[config.mk]
export PLATFORM = asap7
export DESIGN_NAME = aes_apb_block_feeder
export DESIGN_NICKNAME = d
export VERILOG_FILES = /design/src/rtl/aes_apb_block_feeder.sv
export SDC_FILE = /design/constraint.sdc
export NUM_CORES = 1
export LEC_CHECK = 0
export BUFFER_PORTS_ARGS = -buffer_cell BUFx2_ASAP7_75t_R
export CAP_MARGIN = 20
export CORE_MARGIN = 2.5
export CORE_UTILIZATION = 40
export CORNER = TC
export CTS_CLUSTER_SIZE = 14
export DETAILED_ROUTE_END_ITERATION = 7
export SLEW_MARGIN = 10
export SYNTH_ARGS = -nofsm -noshare
export SYNTH_HDL_FRONTEND = slang
export SYNTH_SLANG_ARGS = --single-unit
[constraint.sdc]
# times in ps, capacitances in fF
create_clock -name vclk -period 520 [get_ports vclk]
set_input_delay 104 -clock vclk [delete_from_list [all_inputs] [get_ports vclk]]
set_output_delay 104 -clock vclk [all_outputs]
set_load 2 [all_outputs]
[src/rtl/aes_apb_block_feeder.sv]
// -----------------------------------------------------------------------------
// aes_apb_block_feeder
//
// APB master that pushes one 128-bit block at a time through the CBC AES APB
// slave sitting on the same APB segment. One block plus its mode is accepted
// on a valid/ready input. The block then goes through these steps:
//   - its four words are written into the data-in bank selected by the mode;
//   - the start bit is pulsed (set, then cleared);
//   - after a settle interval, status is polled until the done bit is seen;
//   - the four output words are read back;
//   - the result is presented on a valid/ready output.
// Keys and IVs are loaded by the CPU beforehand; this block never touches them.
//
// Optional feature macro: AES_FEEDER_TIMEOUT_EN
//   defined   : status polling gives up after POLL_MAX reads without done,
//               raises the sticky timeout_err flag and returns to IDLE.
//   undefined : polling waits forever and timeout_err is tied low.
//
// Parameters
//   BASE_ADDR      byte base address of the AES slave
//   SETTLE_CYCLES  idle cycles after the control clear, before the first poll
//   POLL_MAX       status reads before timeout (timeout build only)
//
// Ports
//   vclk, vrst           clock, asynchronous active-high reset
//   s_valid/s_ready      input block handshake
//   s_data, s_mode       input block ([127:96] = word 0), 0=encrypt 1=decrypt
//   m_valid/m_ready      result handshake
//   m_data, m_mode       result block ([127:96] = word 0) and its mode
//   vpsel_o, vpenable_o  APB select / enable
//   vpaddr_o, vpwrite_o  APB byte address / write strobe
//   vpwdata_o, vprdata_i APB write / read data
//   busy                 high whenever the FSM is not idle
//   timeout_err          sticky poll-timeout flag
// -----------------------------------------------------------------------------
module aes_apb_block_feeder #(
    parameter logic [31:0] BASE_ADDR     = 32'h0000_0000,
    parameter int          SETTLE_CYCLES = 8,
    parameter int          POLL_MAX      = 4096
) (
    input  logic         vclk,
    input  logic         vrst,
    input  logic         s_valid,
    output logic         s_ready,
    input  logic [127:0] s_data,
    input  logic         s_mode,
    output logic         m_valid,
    input  logic         m_ready,
    output logic [127:0] m_data,
    output logic         m_mode,
    output logic         vpsel_o,
    output logic         vpenable_o,
    output logic [31:0]  vpaddr_o,
    output logic         vpwrite_o,
    output logic [31:0]  vpwdata_o,
    input  logic [31:0]  vprdata_i,
    output logic         busy,
    output logic         timeout_err
);

    localparam logic [31:0] OFS_DIN  = 32'h0000_0020;
    localparam logic [31:0] OFS_DOUT = 32'h0000_0060;
    localparam logic [31:0] OFS_CTRL = 32'h0000_0080;
    localparam logic [31:0] OFS_STAT = 32'h0000_0084;

    localparam int SETTLE_W = (SETTLE_CYCLES > 1) ? $clog2(SETTLE_CYCLES) : 1;

    typedef enum logic [2:0] {
        ST_IDLE    = 3'd0,
        ST_WR_DATA = 3'd1,
        ST_WR_SET  = 3'd2,
        ST_WR_CLR  = 3'd3,
        ST_SETTLE  = 3'd4,
        ST_POLL    = 3'd5,
        ST_RD_OUT  = 3'd6,
        ST_OUT     = 3'd7
    } state_t;

    state_t              r_state;
    state_t              w_next;

    // r_phase: 0 = APB SETUP cycle, 1 = APB ACCESS cycle of the current transfer
    logic                r_phase;
    logic [1:0]          r_word;
    logic                r_mode;
    logic [127:0]        r_block;
    logic [127:0]        r_result;
    logic [SETTLE_W-1:0] r_settle_cnt;
    // r_alive keeps s_ready low while reset is held and for the first edge after it
    logic                r_alive;

    logic                w_apb_state;
    logic                w_accept;
    logic                w_done;
    logic                w_settle_last;
    logic                w_poll_last;
    logic [31:0]         w_bank_ofs;
    logic [31:0]         w_word_ofs;

    // Word i of a block; word 0 is the most significant 32 bits.
    function automatic logic [31:0] block_word(input logic [127:0] blk,
                                               input logic [1:0]   idx);
        logic [31:0] w;
        case (idx)
            2'd0:    w = blk[127:96];
            2'd1:    w = blk[95:64];
            2'd2:    w = blk[63:32];
            default: w = blk[31:0];
        endcase
        return w;
    endfunction

    assign w_apb_state = (r_state == ST_WR_DATA) || (r_state == ST_WR_SET) ||
                         (r_state == ST_WR_CLR)  || (r_state == ST_POLL)   ||
                         (r_state == ST_RD_OUT);
    assign w_accept      = (r_state == ST_IDLE) && s_valid && r_alive;
    assign w_done        = r_mode ? vprdata_i[1] : vprdata_i[0];
    assign w_settle_last = (r_settle_cnt == SETTLE_W'(SETTLE_CYCLES - 1));
    assign w_bank_ofs    = {27'd0, r_mode, 4'd0};
    assign w_word_ofs    = {28'd0, r_word, 2'd0};

`ifdef AES_FEEDER_TIMEOUT_EN
    localparam int POLL_W = $clog2(POLL_MAX + 1);

    logic [POLL_W-1:0] r_poll_cnt;
    logic              r_timeout;

    // Poll counter holds at POLL_MAX rather than wrapping.
    function automatic logic [POLL_W-1:0] poll_sat_inc(input logic [POLL_W-1:0] cnt);
        return (cnt >= POLL_W'(POLL_MAX)) ? cnt : cnt + POLL_W'(1);
    endfunction

    assign w_poll_last = (r_poll_cnt == POLL_W'(POLL_MAX - 1));
    assign timeout_err = r_timeout;

    always_ff @(posedge vclk or posedge vrst) begin
        if (vrst) begin
            r_poll_cnt <= '0;
            r_timeout  <= 1'b0;
        end else begin
            if (r_state == ST_SETTLE) begin
                r_poll_cnt <= '0;
            end else if ((r_state == ST_POLL) && r_phase) begin
                r_poll_cnt <= poll_sat_inc(r_poll_cnt);
            end
            if ((r_state == ST_POLL) && r_phase && !w_done && w_poll_last) begin
                r_timeout <= 1'b1;
            end
        end
    end
`else
    // No poll limit in this build; the parameter is kept for a uniform interface.
    logic w_unused_poll_max;
    assign w_unused_poll_max = (POLL_MAX != 0);
    assign w_poll_last       = 1'b0;
    assign timeout_err       = 1'b0;
`endif

    // State register
    always_ff @(posedge vclk or posedge vrst) begin
        if (vrst) begin
            r_state <= ST_IDLE;
        end else begin
            r_state <= w_next;
        end
    end

    // Next-state logic; every APB state leaves only at the end of an ACCESS cycle
    always_comb begin
        w_next = r_state;
        case (r_state)
            ST_IDLE: begin
                if (w_accept) begin
                    w_next = ST_WR_DATA;
                end
            end
            ST_WR_DATA: begin
                if (r_phase && (r_word == 2'd3)) begin
                    w_next = ST_WR_SET;
                end
            end
            ST_WR_SET: begin
                if (r_phase) begin
                    w_next = ST_WR_CLR;
                end
            end
            ST_WR_CLR: begin
                if (r_phase) begin
                    w_next = ST_SETTLE;
                end
            end
            ST_SETTLE: begin
                if (w_settle_last) begin
                    w_next = ST_POLL;
                end
            end
            ST_POLL: begin
                if (r_phase) begin
                    if (w_done) begin
                        w_next = ST_RD_OUT;
                    end else if (w_poll_last) begin
                        w_next = ST_IDLE;
                    end
                end
            end
            ST_RD_OUT: begin
                if (r_phase && (r_word == 2'd3)) begin
                    w_next = ST_OUT;
                end
            end
            ST_OUT: begin
                if (m_ready) begin
                    w_next = ST_IDLE;
                end
            end
            default: w_next = ST_IDLE;
        endcase
    end

    // Output decode; bus outputs are driven from state so reset clears them at once
    always_comb begin
        s_ready    = 1'b0;
        m_valid    = 1'b0;
        vpsel_o    = 1'b0;
        vpenable_o = 1'b0;
        vpaddr_o   = 32'd0;
        vpwrite_o  = 1'b0;
        vpwdata_o  = 32'd0;
        busy       = (r_state != ST_IDLE);
        case (r_state)
            ST_IDLE: begin
                s_ready = r_alive;
            end
            ST_WR_DATA: begin
                vpsel_o    = 1'b1;
                vpenable_o = r_phase;
                vpwrite_o  = 1'b1;
                vpaddr_o   = BASE_ADDR + OFS_DIN + w_bank_ofs + w_word_ofs;
                vpwdata_o  = block_word(r_block, r_word);
            end
            ST_WR_SET: begin
                vpsel_o    = 1'b1;
                vpenable_o = r_phase;
                vpwrite_o  = 1'b1;
                vpaddr_o   = BASE_ADDR + OFS_CTRL;
                vpwdata_o  = r_mode ? 32'd2 : 32'd1;
            end
            ST_WR_CLR: begin
                // The slave starts on a 0->1 edge of its start bit, so the clear is required.
                vpsel_o    = 1'b1;
                vpenable_o = r_phase;
                vpwrite_o  = 1'b1;
                vpaddr_o   = BASE_ADDR + OFS_CTRL;
            end
            ST_POLL: begin
                vpsel_o    = 1'b1;
                vpenable_o = r_phase;
                vpaddr_o   = BASE_ADDR + OFS_STAT;
            end
            ST_RD_OUT: begin
                vpsel_o    = 1'b1;
                vpenable_o = r_phase;
                vpaddr_o   = BASE_ADDR + OFS_DOUT + w_bank_ofs + w_word_ofs;
            end
            ST_OUT: begin
                m_valid = 1'b1;
            end
            default: begin
                busy = 1'b1;
            end
        endcase
    end

    // Control counters, latched mode and the result register
    always_ff @(posedge vclk or posedge vrst) begin
        if (vrst) begin
            r_phase      <= 1'b0;
            r_word       <= 2'd0;
            r_mode       <= 1'b0;
            r_settle_cnt <= '0;
            r_alive      <= 1'b0;
            r_result     <= 128'd0;
        end else begin
            r_alive <= 1'b1;

            if (w_apb_state) begin
                r_phase <= ~r_phase;
            end else begin
                r_phase <= 1'b0;
            end

            if (w_accept) begin
                r_mode <= s_mode;
            end

            // Wraps 3->0 on the last ACCESS, which is also the state exit.
            if (((r_state == ST_WR_DATA) || (r_state == ST_RD_OUT)) && r_phase) begin
                r_word <= r_word + 2'd1;
            end

            // The stale done bit of the previous block clears during this wait.
            if (r_state == ST_SETTLE) begin
                r_settle_cnt <= r_settle_cnt + SETTLE_W'(1);
            end else begin
                r_settle_cnt <= '0;
            end

            if ((r_state == ST_RD_OUT) && r_phase) begin
                case (r_word)
                    2'd0:    r_result[127:96] <= vprdata_i;
                    2'd1:    r_result[95:64]  <= vprdata_i;
                    2'd2:    r_result[63:32]  <= vprdata_i;
                    default: r_result[31:0]   <= vprdata_i;
                endcase
            end
        end
    end

    // Input block capture; data path only, no reset needed
    always_ff @(posedge vclk) begin
        if (w_accept) begin
            r_block <= s_data;
        end
    end

    assign m_data = r_result;
    assign m_mode = r_mode;

endmodule

# Yosys cells after proc, flatten, opt, wreduce, memory -nomap -nowiden
# Index checks and enable logic that the tools add are counted.
[classes]
div_mod_pow = 0
n_reduce_logical = 23
n_lt_le_gt_ge = 0
addsub = 6
n_eq_ne = 20
muxes = 23
bitwise_logic = 2
n_mul = 0
shifts = 0
[op_table]
columns = ["operator", "count"]
rows = [
  ["32-bit one-hot mux with 3 select lines", 1],
  ["32-bit one-hot mux with 2 select lines", 1],
  ["9-bit one-hot mux with 4 select lines", 1],
  ["3-bit two-way mux", 10],
  ["3-bit one-hot mux with 8 select lines", 1],
  ["2-bit != test (second input constant)", 8],
  ["3-bit equality test (second input constant)", 5],
  ["8-bit by 4-bit adder with 9-bit output", 1],
  ["9-bit AND reduction", 1],
  ["7-bit by 4-bit adder with 8-bit output", 1],
  ["7-bit by 5-bit adder with 8-bit output (first input constant)", 1],
  ["1-bit two-way mux", 8],
  ["2-bit AND reduction", 4],
  ["6-bit by 5-bit adder with 7-bit output (first input constant)", 1],
  ["7-bit OR reduction", 1],
  ["3-bit by 2-bit equality test with 1-bit output (second input constant)", 2],
  ["3-bit OR reduction", 2],
  ["1-bit logical AND", 5],
  ["1-bit logical OR", 5],
  ["5-bit OR reduction", 1],
  ["2-bit equality test (second input constant)", 2],
  ["3-bit by 1-bit adder with 3-bit output (second input constant)", 1],
  ["3-bit by 1-bit equality test with 1-bit output (second input constant)", 1],
  ["3-bit logical NOT", 1],
  ["8 further kinds", 9],
]
[totals]
elab_cells = 85
latch_bits = 0
in_bits = 165
ff_bits = 267
ram_bits = 0
out_inout_bits = 200
n_memories = 0
rom_bits = 0

# Logic depth before layout (Yosys ltp)
# Gate-level depths: netlist (run 1).
[logic_depth]
ltp_word = 6
depth_mapped = 8
depth_no_buf = 5

# Least setup slack after synthesis (run 1)
# No wires, ideal clock.
[synth_path]
path_type = "flip-flop to output port"
start = "register r_word[0]"
end = "output port vpwdata_o[11]"
t_required_ps = 416.0
n_path_buf = 3
arrival_ps = 233.3
stages_incl_launch_ff = 7
setup_slack_ps = 182.7
cell_sequence = "DFFASRHQNx1 > BUFx2 > BUFx2 > BUFx2 > NAND2x1 > OA211x2 > OA21x2"
[synth_between]
elab_chain_len = 3
word_cells_on_any_way = 5
classes_between = "eq/ne (2); mux (2); reduce/logical (1)"
[synth_rtl]
columns = ["element", "line_no", "text"]
rows = [
  ["from (decl)", "84", "logic [1:0] r_word;"],
  ["from (signal assigned)", "298", "r_word <= r_word + 2'd1;"],
  ["2-bit equality test (tied with other cells)", "104", "case (idx)"],
  ["32-bit one-hot mux with 3 select lines *", "104", ""],
  ["32-bit one-hot mux with 2 select lines *", "230", "case (r_state)"],
  ["to (decl)", "55", "output logic [31:0] vpwdata_o,"],
]
# Mark *: on every way between the ends. The rest lies on a longest branch, timed or not.

# Final worst setup path (run 1)
[layout_path]
start = "register r_word[0]"
end = "output port vpwdata_o[14]"
# Same word-level chain as after synthesis.

==> flow_summary.toml, run 1 <==
[clock_tree]
htree_levels = 2
cts_tree = "done"
root_buffer = "BUFx4"
clock_sinks = 267
clk_latency_ps = 98
clk_pin_slew_ps = 15
cts_buffer_depth = 3
cts_made_buffers = 35
cts_hold_buf = 0

[routing]
vias = 12400
route.detailed.drc = 0
via_per_inst = 6.44
drt_iter0_drc = 260
firstDrtPassIters = 4
wire_per_inst_um = 2.46
wirelength_um = 4740
drt.antenna.violating_nets = 0

[global_route]
top_usage_layer = "M2"
first_global_vias = 11200
use_m3 = 0.134
grt_use_m2 = 0.175
grt_first_pass_wirelength_um = 6830
grt_remaining_overflow = 0
grt_use_m4 = 0.0561
grt_max_degree = 100
grt_usage = 0.0802

[yosys]
ys_warn_count = 1
synthDistinctLibCells = 32
synthCells = 1298
synth-seq-cells = 267
netlist.area_leader.share = 0.295
synth_compound_area_frac = 0.204
syn_avg_cell_area_um2 = 0.138
yosys.area_share.simple = 0.176
yosys-top-cells-area = "DFFASRHQNx1 (29%), DFFHQNx1 (21%), OA21x2 (9.1%), NAND2x1 (9.0%), AO21x1 (6.8%)"
yosys.area.top_type = "DFFASRHQNx1"
synth_xor_area_frac = 0.00448
synthesis.area_um2 = 179
async_flop_share = 0.521
synth-seq-area-share = 0.503
synth_comb_area_leader = "compound AO/OA/AOI/OAI gates"
synth-adder-area-share = 0
synth_ff_type = "DFFASRHQNx1"

[timing]
setup_viol = 0
finalMaxSlewViolations = 0
tightestPinTransition_ps = 209
rsz0062_at_grt = "no"
fmax_mhz = 2040
fin_crit_sh = 0.944
finalClockSkew_ps = 8.42
fin_tns_setup_ps = 0
slew_headroom = 0.348
finalHoldViolations = 0
period_needed_ps = 491

[cells_and_area]
insertedDiodeCount = 0
final_common_cell = "BUFx2"
final_layout_size_suffix_gt1_frac = 0.369
fin_nets = 1915
mostFrequentLayoutCells = "BUFx2 (351), INVx1 (189), NAND2x1 (184)"
fillers = 2428
area_delta_synth_final_pct = 20.1
final_cells = 1926

[critical_path]
cp-start-kind = "register"
cp_data_required_time_ps = 416
reg2reg_depth = 6
crit_start = "r_word[0]$_DFFE_PP0P_"
cp.arrival_ps = 387
endpoint_kind = "primary output"
reg2reg_slack_ps = 135
reg2reg_to = "m_data[88]$_DFFE_PP0P_"
regToRegStartpoint = "r_state[1]$_DFFE_PP0P_"
critical_path.max_fanout = 99
endpoint = "vpwdata_o[14]"
path_class = "reg2out"

[power]
power_mw = 3.35
leakage_nw = 153
power_density_nw_per_um2 = 15600
peakVddDrop_uv = 4250

[placed_design]
portBuffers = 337
dp_cells = 1864
finalWeightedCongestion = 0.545
dp_hpwl_um = 3580

[hold_path]
hold_class = "in2reg"

[die]
dieHeight_um = 26.1
pin_count = 365
dieArea_um2 = 684
initial_core_util = 0.408
rows = 77
die_width_um = 26.1
core_um2 = 438

[job]
maxCapViolCount = 0

[outcome]
status = "finished clean"
-- how the worst min path moves through the flow --
| stage | depth (start not counted) | end | from | slack (ps) |
|---|---|---|---|---|
| global route | 2 | r_block[21]$_DFFE_PP_ | s_data[21] | 15 |
| CTS | 2 | r_block[126]$_DFFE_PP_ | s_data[126] | 20 |
| finish | 2 | r_block[33]$_DFFE_PP_ | s_data[33] | 27 |
| detailed placement | 2 | m_data[32]$_DFFE_PP0P_ | m_data[32]$_DFFE_PP0P_ | 70 |
| floorplan | 2 | r_block[110]$_DFFE_PP_ | r_block[110]$_DFFE_PP_ | 68 |
| global placement | 2 | m_data[98]$_DFFE_PP0P_ | m_data[98]$_DFFE_PP0P_ | 70 |
-- synthesized netlist by cell type, types with 2 or more instances --
cell type    number
BUFx2            58
DFFASRHQNx1     139
AND4x1            3
AND3x1           10
OA211x2          52
BUFx3            25
NAND2x1         184
OAI21x1           2
BUFx6f           16
OR5x1             4
AOI21x1           6
OR3x1             5
DFFHQNx1        128
AO21x1          138
BUFx12f          10
XNOR2x2           4
NOR2x1          134
INVx1           190
OA21x2          159
OR2x2             2
AO221x1           7
AND2x2           12
-- final cells by class --
type | count | area [um2] | area share
timing repair buffer | 360 | 27.3 | 0.127
tie | 167 | 7.30 | 0.0340
clock buffer | 58 | 8.40 | 0.0391
inverter | 192 | 8.50 | 0.0396
tap | 154 | 4.49 | 0.0209
multi-input combinational | 727 | 68.8 | 0.320
sequential | 267 | 90.0 | 0.419
clock inverter | 1 | 0.0729 | 0.000339
-- logic make-up after synthesis --
logic type	after synthesis
other	2
buffers and inverters	302
AOI/OAI and AO/OA	365
and+or+nand+nor	357
xor gates and xnor gates	5
DFF	267
-- worst max-delay path: stages, from the launching register on --
cell         delay [ps]
DFFASRHQNx1          64
BUFx6f               41
AND2x2               54
AO21x1               24
AO221x1              31
AOI21x1              13
BUFx2                24
-- registers in the layout, indices dropped and copies added, names as in the netlist --
name          flops
m_mode            1
r_settle_cnt      3
r_word            2
m_data          128
r_state           3
r_phase           1
r_alive           1
r_block         128
-- metal layers --
| layer | wire length [um] | part of all wire | vias to the layer above |
|---|---|---|---|
| M7 | 0 | 0 | - |
| M6 | 0 | 0 | 0 |
| M5 | 363 | 0.077 | 4 |
| M4 | 749 | 0.16 | 251 |
| M3 | 1860 | 0.39 | 754 |
| M2 | 1770 | 0.37 | 6579 |
| M1 | - | - | 4814 |
-- per-stage QoR --
stage	area, um2	worst slack [ps]	hold slack, ps	utilization
3_5_place_dp	206	127	70.2	0.471
4_1_cts	215	17.1	20.0	0.490
6_report	215	29.1	26.6	0.491
5_1_grt	215	10.4	14.9	0.491
2_1_floorplan	186	40.4	67.6	-
3_3_place_gp	206	131	70.2	0.471
-- repair_timing --
item                       in CTS  in global routing
gates resized for setup         0                  0
setup endpoints to repair       0                  2
setup buffers                   0                  3
-- power breakdown --
| group | internal [mW] | switching [mW] | leakage, nW | total (mW) |
|---|---|---|---|---|
| clock network | 0.298 | 0.216 | 11.1 | 0.515 |
| logic | 0.794 | 0.684 | 89.2 | 1.48 |
| registers | 1.12 | 0.240 | 52.9 | 1.36 |
| total | 2.21 | 1.14 | 153 | 3.35 |
Note: power is estimated with default switching activity, not from simulation.
==> run 2, diff against run 1 <==
--- a/config.mk
+++ b/config.mk
@@ -12,6 +12,7 @@
 export CORNER = TC
 export CTS_CLUSTER_SIZE = 14
 export DETAILED_ROUTE_END_ITERATION = 7
+export HOLD_SLACK_MARGIN = 8.0
 export SLEW_MARGIN = 10
 export SYNTH_ARGS = -nofsm -noshare
 export SYNTH_HDL_FRONTEND = slang
==> constraint.sdc (replaced) <==
# times in ps, capacitances in fF
create_clock -name vclk -period 520 [get_ports vclk]
set_input_delay 26 -clock vclk [delete_from_list [all_inputs] [get_ports vclk]]
set_output_delay 26 -clock vclk [all_outputs]
set_load 2 [all_outputs]
==> run 2 against run 1 <==
- sequential cell count did not move
- count of clock-buffer cells in the layout grew 2
- design area increased by 23%
- combinational power grew 19%
==> flow_summary.toml, run 2 (synthesis gave the netlist of run 1 again) <==
[routing]
firstDrtPassIters = 5
wl_m4_um = 802
drt.antenna.violating_nets = 0
route.detailed.drc = 0
wl_m2_um = 1870
via_per_inst = 6.07
wirelength_um = 5500
wire_per_inst_um = 2.11
drt_iter0_drc = 345
vias = 15800
route.m3.wl_um = 2500

[cells_and_area]
fin_nets = 2596
fillers = 2203
final_common_cell = "BUFx2"
multiInputGateArea_um2 = 68.8
insertedDiodeCount = 0
final_layout_size_suffix_gt1_frac = 0.544
fin_area_um2 = 264
mostFrequentLayoutCells = "BUFx2 (1034), INVx1 (189), NAND2x1 (184)"
area_delta_synth_final_pct = 47.8
final_cells = 2608
regArea_um2 = 90.0
post-route-util = 0.604

[die]
pin_count = 365
die_width_um = 26.1
dieHeight_um = 26.1
dieArea_um2 = 684
core_um2 = 438
rows = 77
initial_core_util = 0.408

[power]
p_sw_frac = 0.337
p_switching_mw = 1.24
leakage_nw = 200
seqPwrFrac = 0.375
peakVddDrop_uv = 4820
p_clk_frac = 0.143
p_int_mw = 2.43
power_density_nw_per_um2 = 13800
pwr-share-comb = 0.482

[global_route]
first_global_vias = 13100
grt_remaining_overflow = 0
grt_first_pass_wirelength_um = 7450
grt_usage = 0.0855
grt_max_degree = 117

[placed_design]
dp_cells = 1863
portBuffers = 337
finalWeightedCongestion = 0.537
dp_hpwl_um = 3560
placed_area_um2 = 206

[critical_path]
reg2reg_depth = 7
critical_path.max_fanout = 116
slowest_delay_ps = 68
path_class = "reg2out"
reg2reg_slack_ps = 115
endpoint_kind = "primary output"
worst_path_max_delay_cell = "DFFASRHQNx1"
cp-start-kind = "register"
cp.arrival_ps = 433
cp_data_required_time_ps = 494
crit_chain = "BUFx10 > NAND2x1 > OA211x2 > OA21x2 > BUFx2"

[clock_tree]
root_buffer = "BUFx4"
htree_levels = 2
clk_pin_slew_ps = 16
ctsResizeCount = 0
clock_sinks = 267
cts_buffer_depth = 3
clk_latency_ps = 96
cts_made_buffers = 35
cts_tree = "done"
cts_setup_buffers = 0

[timing]
tightestPinTransition_ps = 294
finalMaxSlewViolations = 0
slew_headroom = 0.0798
setup_viol = 0
finalClockSkew_ps = 5.58
period_needed_ps = 459
fin_crit_sh = 0.882
finalHoldViolations = 0
fmax_mhz = 2180
fin_tns_setup_ps = 0
rsz0062_at_grt = "no"

[hold_path]
hold_class = "in2async"

[outcome]
status = "finished clean"

[job]
maxCapViolCount = 0
-- run 2: changes by cell type in the layout (fill, tap and decap cells not counted) --
cell,previous run,this run
BUFx4,6,8
BUFx6f,10,6
BUFx10,2,5
BUFx2,351,1034
BUFx4f,3,4
BUFx3,12,11
INVx3,1,0
BUFx24,1,0
-- run 2: final cells by class --
class	count	share of cell area
flip-flops and latches	267	0.340
clock buffers	60	0.0323
well taps	154	0.0170
multi-input cells	727	0.260
repair buffers	1041	0.290
inverters	192	0.0321
tie cells	167	0.0276
-- run 2: repair_timing --
| item | in CTS | in global routing |
|---|---|---|
| endpoints found under the hold margin | 345 | 345 |
| hold buffers | 387 | 298 |
| setup endpoints to repair | 0 | 0 |
-- run 2: path summary, 6_finish.rpt --
path / start / to
worst max-delay path: r_word[0]$_DFFE_PP0P_ / vpwdata_o[15]
worst min-delay path: vrst / m_data[61]$_DFFE_PP0P_
worst max register to register: r_state[1]$_DFFE_PP0P_ / m_data[91]$_DFFE_PP0P_
worst min register to register: m_data[9]$_DFFE_PP0P_ / m_data[9]$_DFFE_PP0P_
max in group asynchronous: vrst / m_data[33]$_DFFE_PP0P_
min in group vclk: m_ready / r_state[2]$_DFFE_PP0P_
-- run 2: power groups by stage --
stage / combinational [mW] / sequential [mW] / clock (mW)
3_3_place_gp: 1.46 / 1.39 / 0
3_5_place_dp: 1.46 / 1.39 / 0
4_1_cts: 1.67 / 1.37 / 0.527
5_1_grt: 1.86 / 1.39 / 0.549
6_report: 1.76 / 1.37 / 0.523
2_1_floorplan: 1.16 / 1.34 / 0
-- run 2: metal layers --
layer	up-vias	share of wire	track usage
M7	-	0.00073	0
M6	2	0	0
M5	4	0.060	0.0268
M4	290	0.15	0.0551
M3	1073	0.45	0.160
M2	8286	0.34	0.180
M1	6177	-	-
-- run 2: per-stage QoR --
stage          power, mW  hold WS, ps  setup slack, ps
3_3_place_gp        2.84         50.9              160
3_5_place_dp        2.85         51.1              154
6_report            3.66         5.75             61.3
2_1_floorplan       2.51         34.2              118
5_1_grt             3.80         8.81             69.5
4_1_cts             3.57        -48.0             85.8
-- run 2: worst max-delay path: cells and delay by family (launching register included) --
family / cells / cell delay [ps]
compound gates: 2 / 59
flops: 1 / 68
simple gates: 1 / 59
buf+inv: 2 / 61
==> run 3, diff against run 2 <==
--- a/config.mk
+++ b/config.mk
@@ -5,6 +5,7 @@
 export SDC_FILE = /design/constraint.sdc
 export NUM_CORES = 1
 export LEC_CHECK = 0
+export ABC_AREA = 1
 export BUFFER_PORTS_ARGS = -buffer_cell BUFx2_ASAP7_75t_R
 export CAP_MARGIN = 20
 export CORE_MARGIN = 2.5
@@ -12,6 +13,7 @@
 export CORNER = TC
 export CTS_CLUSTER_SIZE = 14
 export DETAILED_ROUTE_END_ITERATION = 7
+export GPL_TIMING_DRIVEN = 0
 export HOLD_SLACK_MARGIN = 8.0
 export SLEW_MARGIN = 10
 export SYNTH_ARGS = -nofsm -noshare
==> run 3 against run 2 <==
- routed wire length grew 8.7%
- first-iteration DRC count shrank 38%
- maximum frequency grew 6.2%
- total power shrank 10%
- combinational power shrank 11%
- sequential cell count is the same
- synthesized area grew 1.1%
- worst hold slack gained 8.9 ps
- register-to-register slack gained 96 ps
- clock skew shrank 0.60 ps
- synthesized cell count grew 2.8%
==> flow_summary.toml, run 3 <==
[critical_path]
endpoint_kind = "primary output"
slowest_delay_ps = 84
reg2reg_depth = 9
critical_path.max_fanout = 10
path_class = "reg2out"
crit_path_frequent_cell = "BUFx2"
regToRegStartpoint = "r_state[0]$_DFFE_PP0P_"
cp_data_required_time_ps = 494
reg2reg_to = "r_block[58]$_DFFE_PP_"
cp-start-kind = "register"
worst_path_max_delay_cell = "DFFASRHQNx1"
cp.arrival_ps = 406
path_buf_inv = 4
critical-path-top-delay-family = "buffers and inverters"
reg2reg_slack_ps = 211
crit_chain = "INVx1 > BUFx2 > NOR2x1 > BUFx2 > AO22x1 > OA21x2 > BUFx2"

[global_route]
top_usage_layer = "M2"
use_m3 = 0.197
grt_remaining_overflow = 0
grt_use_m2 = 0.198
grt_use_m4 = 0.0478
first_global_vias = 14500
grt_usage = 0.0971
grt_max_degree = 54
grt_first_pass_wirelength_um = 8470

[timing]
tightestPinTransition_ps = 168
slew_headroom = 0.474
finalMaxSlewViolations = 0
fmax_mhz = 2310
fin_crit_sh = 0.831
rsz0062_at_grt = "no"
finalHoldViolations = 0
period_needed_ps = 432
finalClockSkew_ps = 4.98
setup_viol = 0

[placed_design]
placed_area_um2 = 218
portBuffers = 337
dp_hpwl_um = 4280
dp_cells = 1994
finalWeightedCongestion = 0.566

[die]
dieHeight_um = 26.3
rows = 78
die_width_um = 26.3
pin_count = 365
dieArea_um2 = 690
initial_core_util = 0.405
core_um2 = 447

[routing]
drt.antenna.violating_nets = 0
via_per_inst = 6.16
route.detailed.drc = 0
wire_per_inst_um = 2.27
wirelength_um = 5980
firstDrtPassIters = 4
drt_iter0_drc = 214
vias = 16200

[yosys]
ys_warn_count = 1
synth_comb_area_leader = "compound AO/OA/AOI/OAI gates"
async_flop_share = 0.521
synth-seq-cells = 267
synth_compound_area_frac = 0.211
synthCells = 1334
yosys.area_share.simple = 0.165
yosys.area.top_type = "DFFASRHQNx1"
synthDistinctLibCells = 34
synth_ff_type = "DFFASRHQNx1"
netlist.area_leader.share = 0.291
yosys-top-cells-area = "DFFASRHQNx1 (29%), DFFHQNx1 (21%), AO21x1 (7.9%), INVx1 (6.4%), NAND2x1 (5.3%)"
synthesis.area_um2 = 181
synth-seq-area-share = 0.498
synth-adder-area-share = 0
synth_most_common_cell = "INVx1"
synth_xor_area_frac = 0.00266
synth_common_cells = "INVx1 (265), AO21x1 (163), DFFASRHQNx1 (139), DFFHQNx1 (128), NAND2x1 (109)"
syn_avg_cell_area_um2 = 0.136

[cells_and_area]
fin_area_um2 = 268
post-route-util = 0.600
final_layout_size_suffix_gt1_frac = 0.480
mostFrequentLayoutCells = "BUFx2 (991), INVx1 (264), AO21x1 (163)"
final_common_cell = "BUFx2"
insertedDiodeCount = 0
fin_nets = 2622
final_cells = 2630
area_delta_synth_final_pct = 48.4

[clock_tree]
root_buffer = "BUFx4"
cts_made_buffers = 36
htree_levels = 2
clock_sinks = 267
clk_pin_slew_ps = 14
cts_setup_buffers = 0
cts_tree = "done"
clk_latency_ps = 95
cts_buffer_depth = 3

[hold_path]
min_from = "s_data[51]"
hold_class = "in2reg"
hold_depth = 6
holdPathEnd = "r_block[51]$_DFFE_PP_"

[power]
power_density_nw_per_um2 = 12200
leakage_nw = 223
peakVddDrop_uv = 4470
power_mw = 3.29

[job]
maxCapViolCount = 0

[outcome]
status = "finished clean"
==> run 3: cell types whose count changed in the layout (fill, tap and decap cells not counted), sizes merged, moves of 7 or more <==
cell / delta
OA21: -93
AND3: +85
INV: +80
OAI21: +70
NAND2: -60
NOR2: -58
OA211: -52
AO22: +42
AO21: +27
BUF: -19
OAI22: +9
AO221: -7
==> run 3: worst max-delay path by stage <==
| stage | start | end | slack, ps | cells after the start |
|---|---|---|---|---|
| global placement | vrst | m_data[64]$_DFFE_PP0P_ | -14 | 2 |
| global route | r_word[0]$_DFFE_PP0P_ | vpwdata_o[6] | 66 | 7 |
| finish | r_word[0]$_DFFE_PP0P_ | vpwdata_o[5] | 88 | 7 |
| CTS | r_word[0]$_DFFE_PP0P_ | vpwdata_o[6] | 81 | 7 |
| detailed placement | r_state[0]$_DFFE_PP0P_ | vpwdata_o[11] | 189 | 7 |
| floorplan | vrst | m_data[0]$_DFFE_PP0P_ | 118 | 1 |
==> run 3: layout make-up <==
class / instances / area [um2]
tie cells: 167 / 7.30
multi-input cells: 686 / 68.4
clock buffers: 54 / 7.79
fillers: 2305 / 179
well taps: 156 / 4.55
flip-flops and latches: 267 / 90.0
plain buffers: 108 / 10.3
repair buffers: 920 / 67.8
clock inverters: 1 / 0.0729
inverters: 271 / 12.1
==> run 3: what timing repair did <==
action	CTS	global route
hold endpoints to repair	354	97
hold buffers	411	170
resized for setup	0	0
==> run 3: per-layer routing <==
layer | vias to the layer above | wire (um) | part of all wire
M7 | - | 0 | 0
M6 | 0 | 0 | 0
M5 | 0 | 295 | 0.049
M4 | 253 | 765 | 0.13
M3 | 1074 | 2870 | 0.48
M2 | 8615 | 2050 | 0.34
M1 | 6252 | - | -
==> run 3: cell families after synthesis <==
family	after synthesis
buffers and inverters	379
AO/OA/AOI/OAI	364
AND/OR/NAND/NOR	319
flip-flops	267
XOR/XNOR	3
other	2
==> run 3: report_power, final <==
| group | internal [mW] | switching (mW) |
|---|---|---|
| combinational | 0.732 | 0.827 |
| sequential | 1.12 | 0.113 |
| clock | 0.276 | 0.217 |
==> run 3: stage by stage <==
step | setup TNS [ps] | hold slack (ps) | worst slack, ps
after floorplan | 0 | 36.8 | 118
after global placement | -1139 | 53.6 | -14.4
after detailed placement | 0 | 52.9 | 189
after CTS | 0 | -39.6 | 80.5
after global routing | 0 | 8.03 | 66.1
final | 0 | 14.6 | 88.0
==> run 3: tightest hold or removal path, cell delays in order <==
cell    delay [ps]
BUFx2           15
BUFx2           17
BUFx2           17
AND3x1          15
BUFx2           17
AO21x1          17
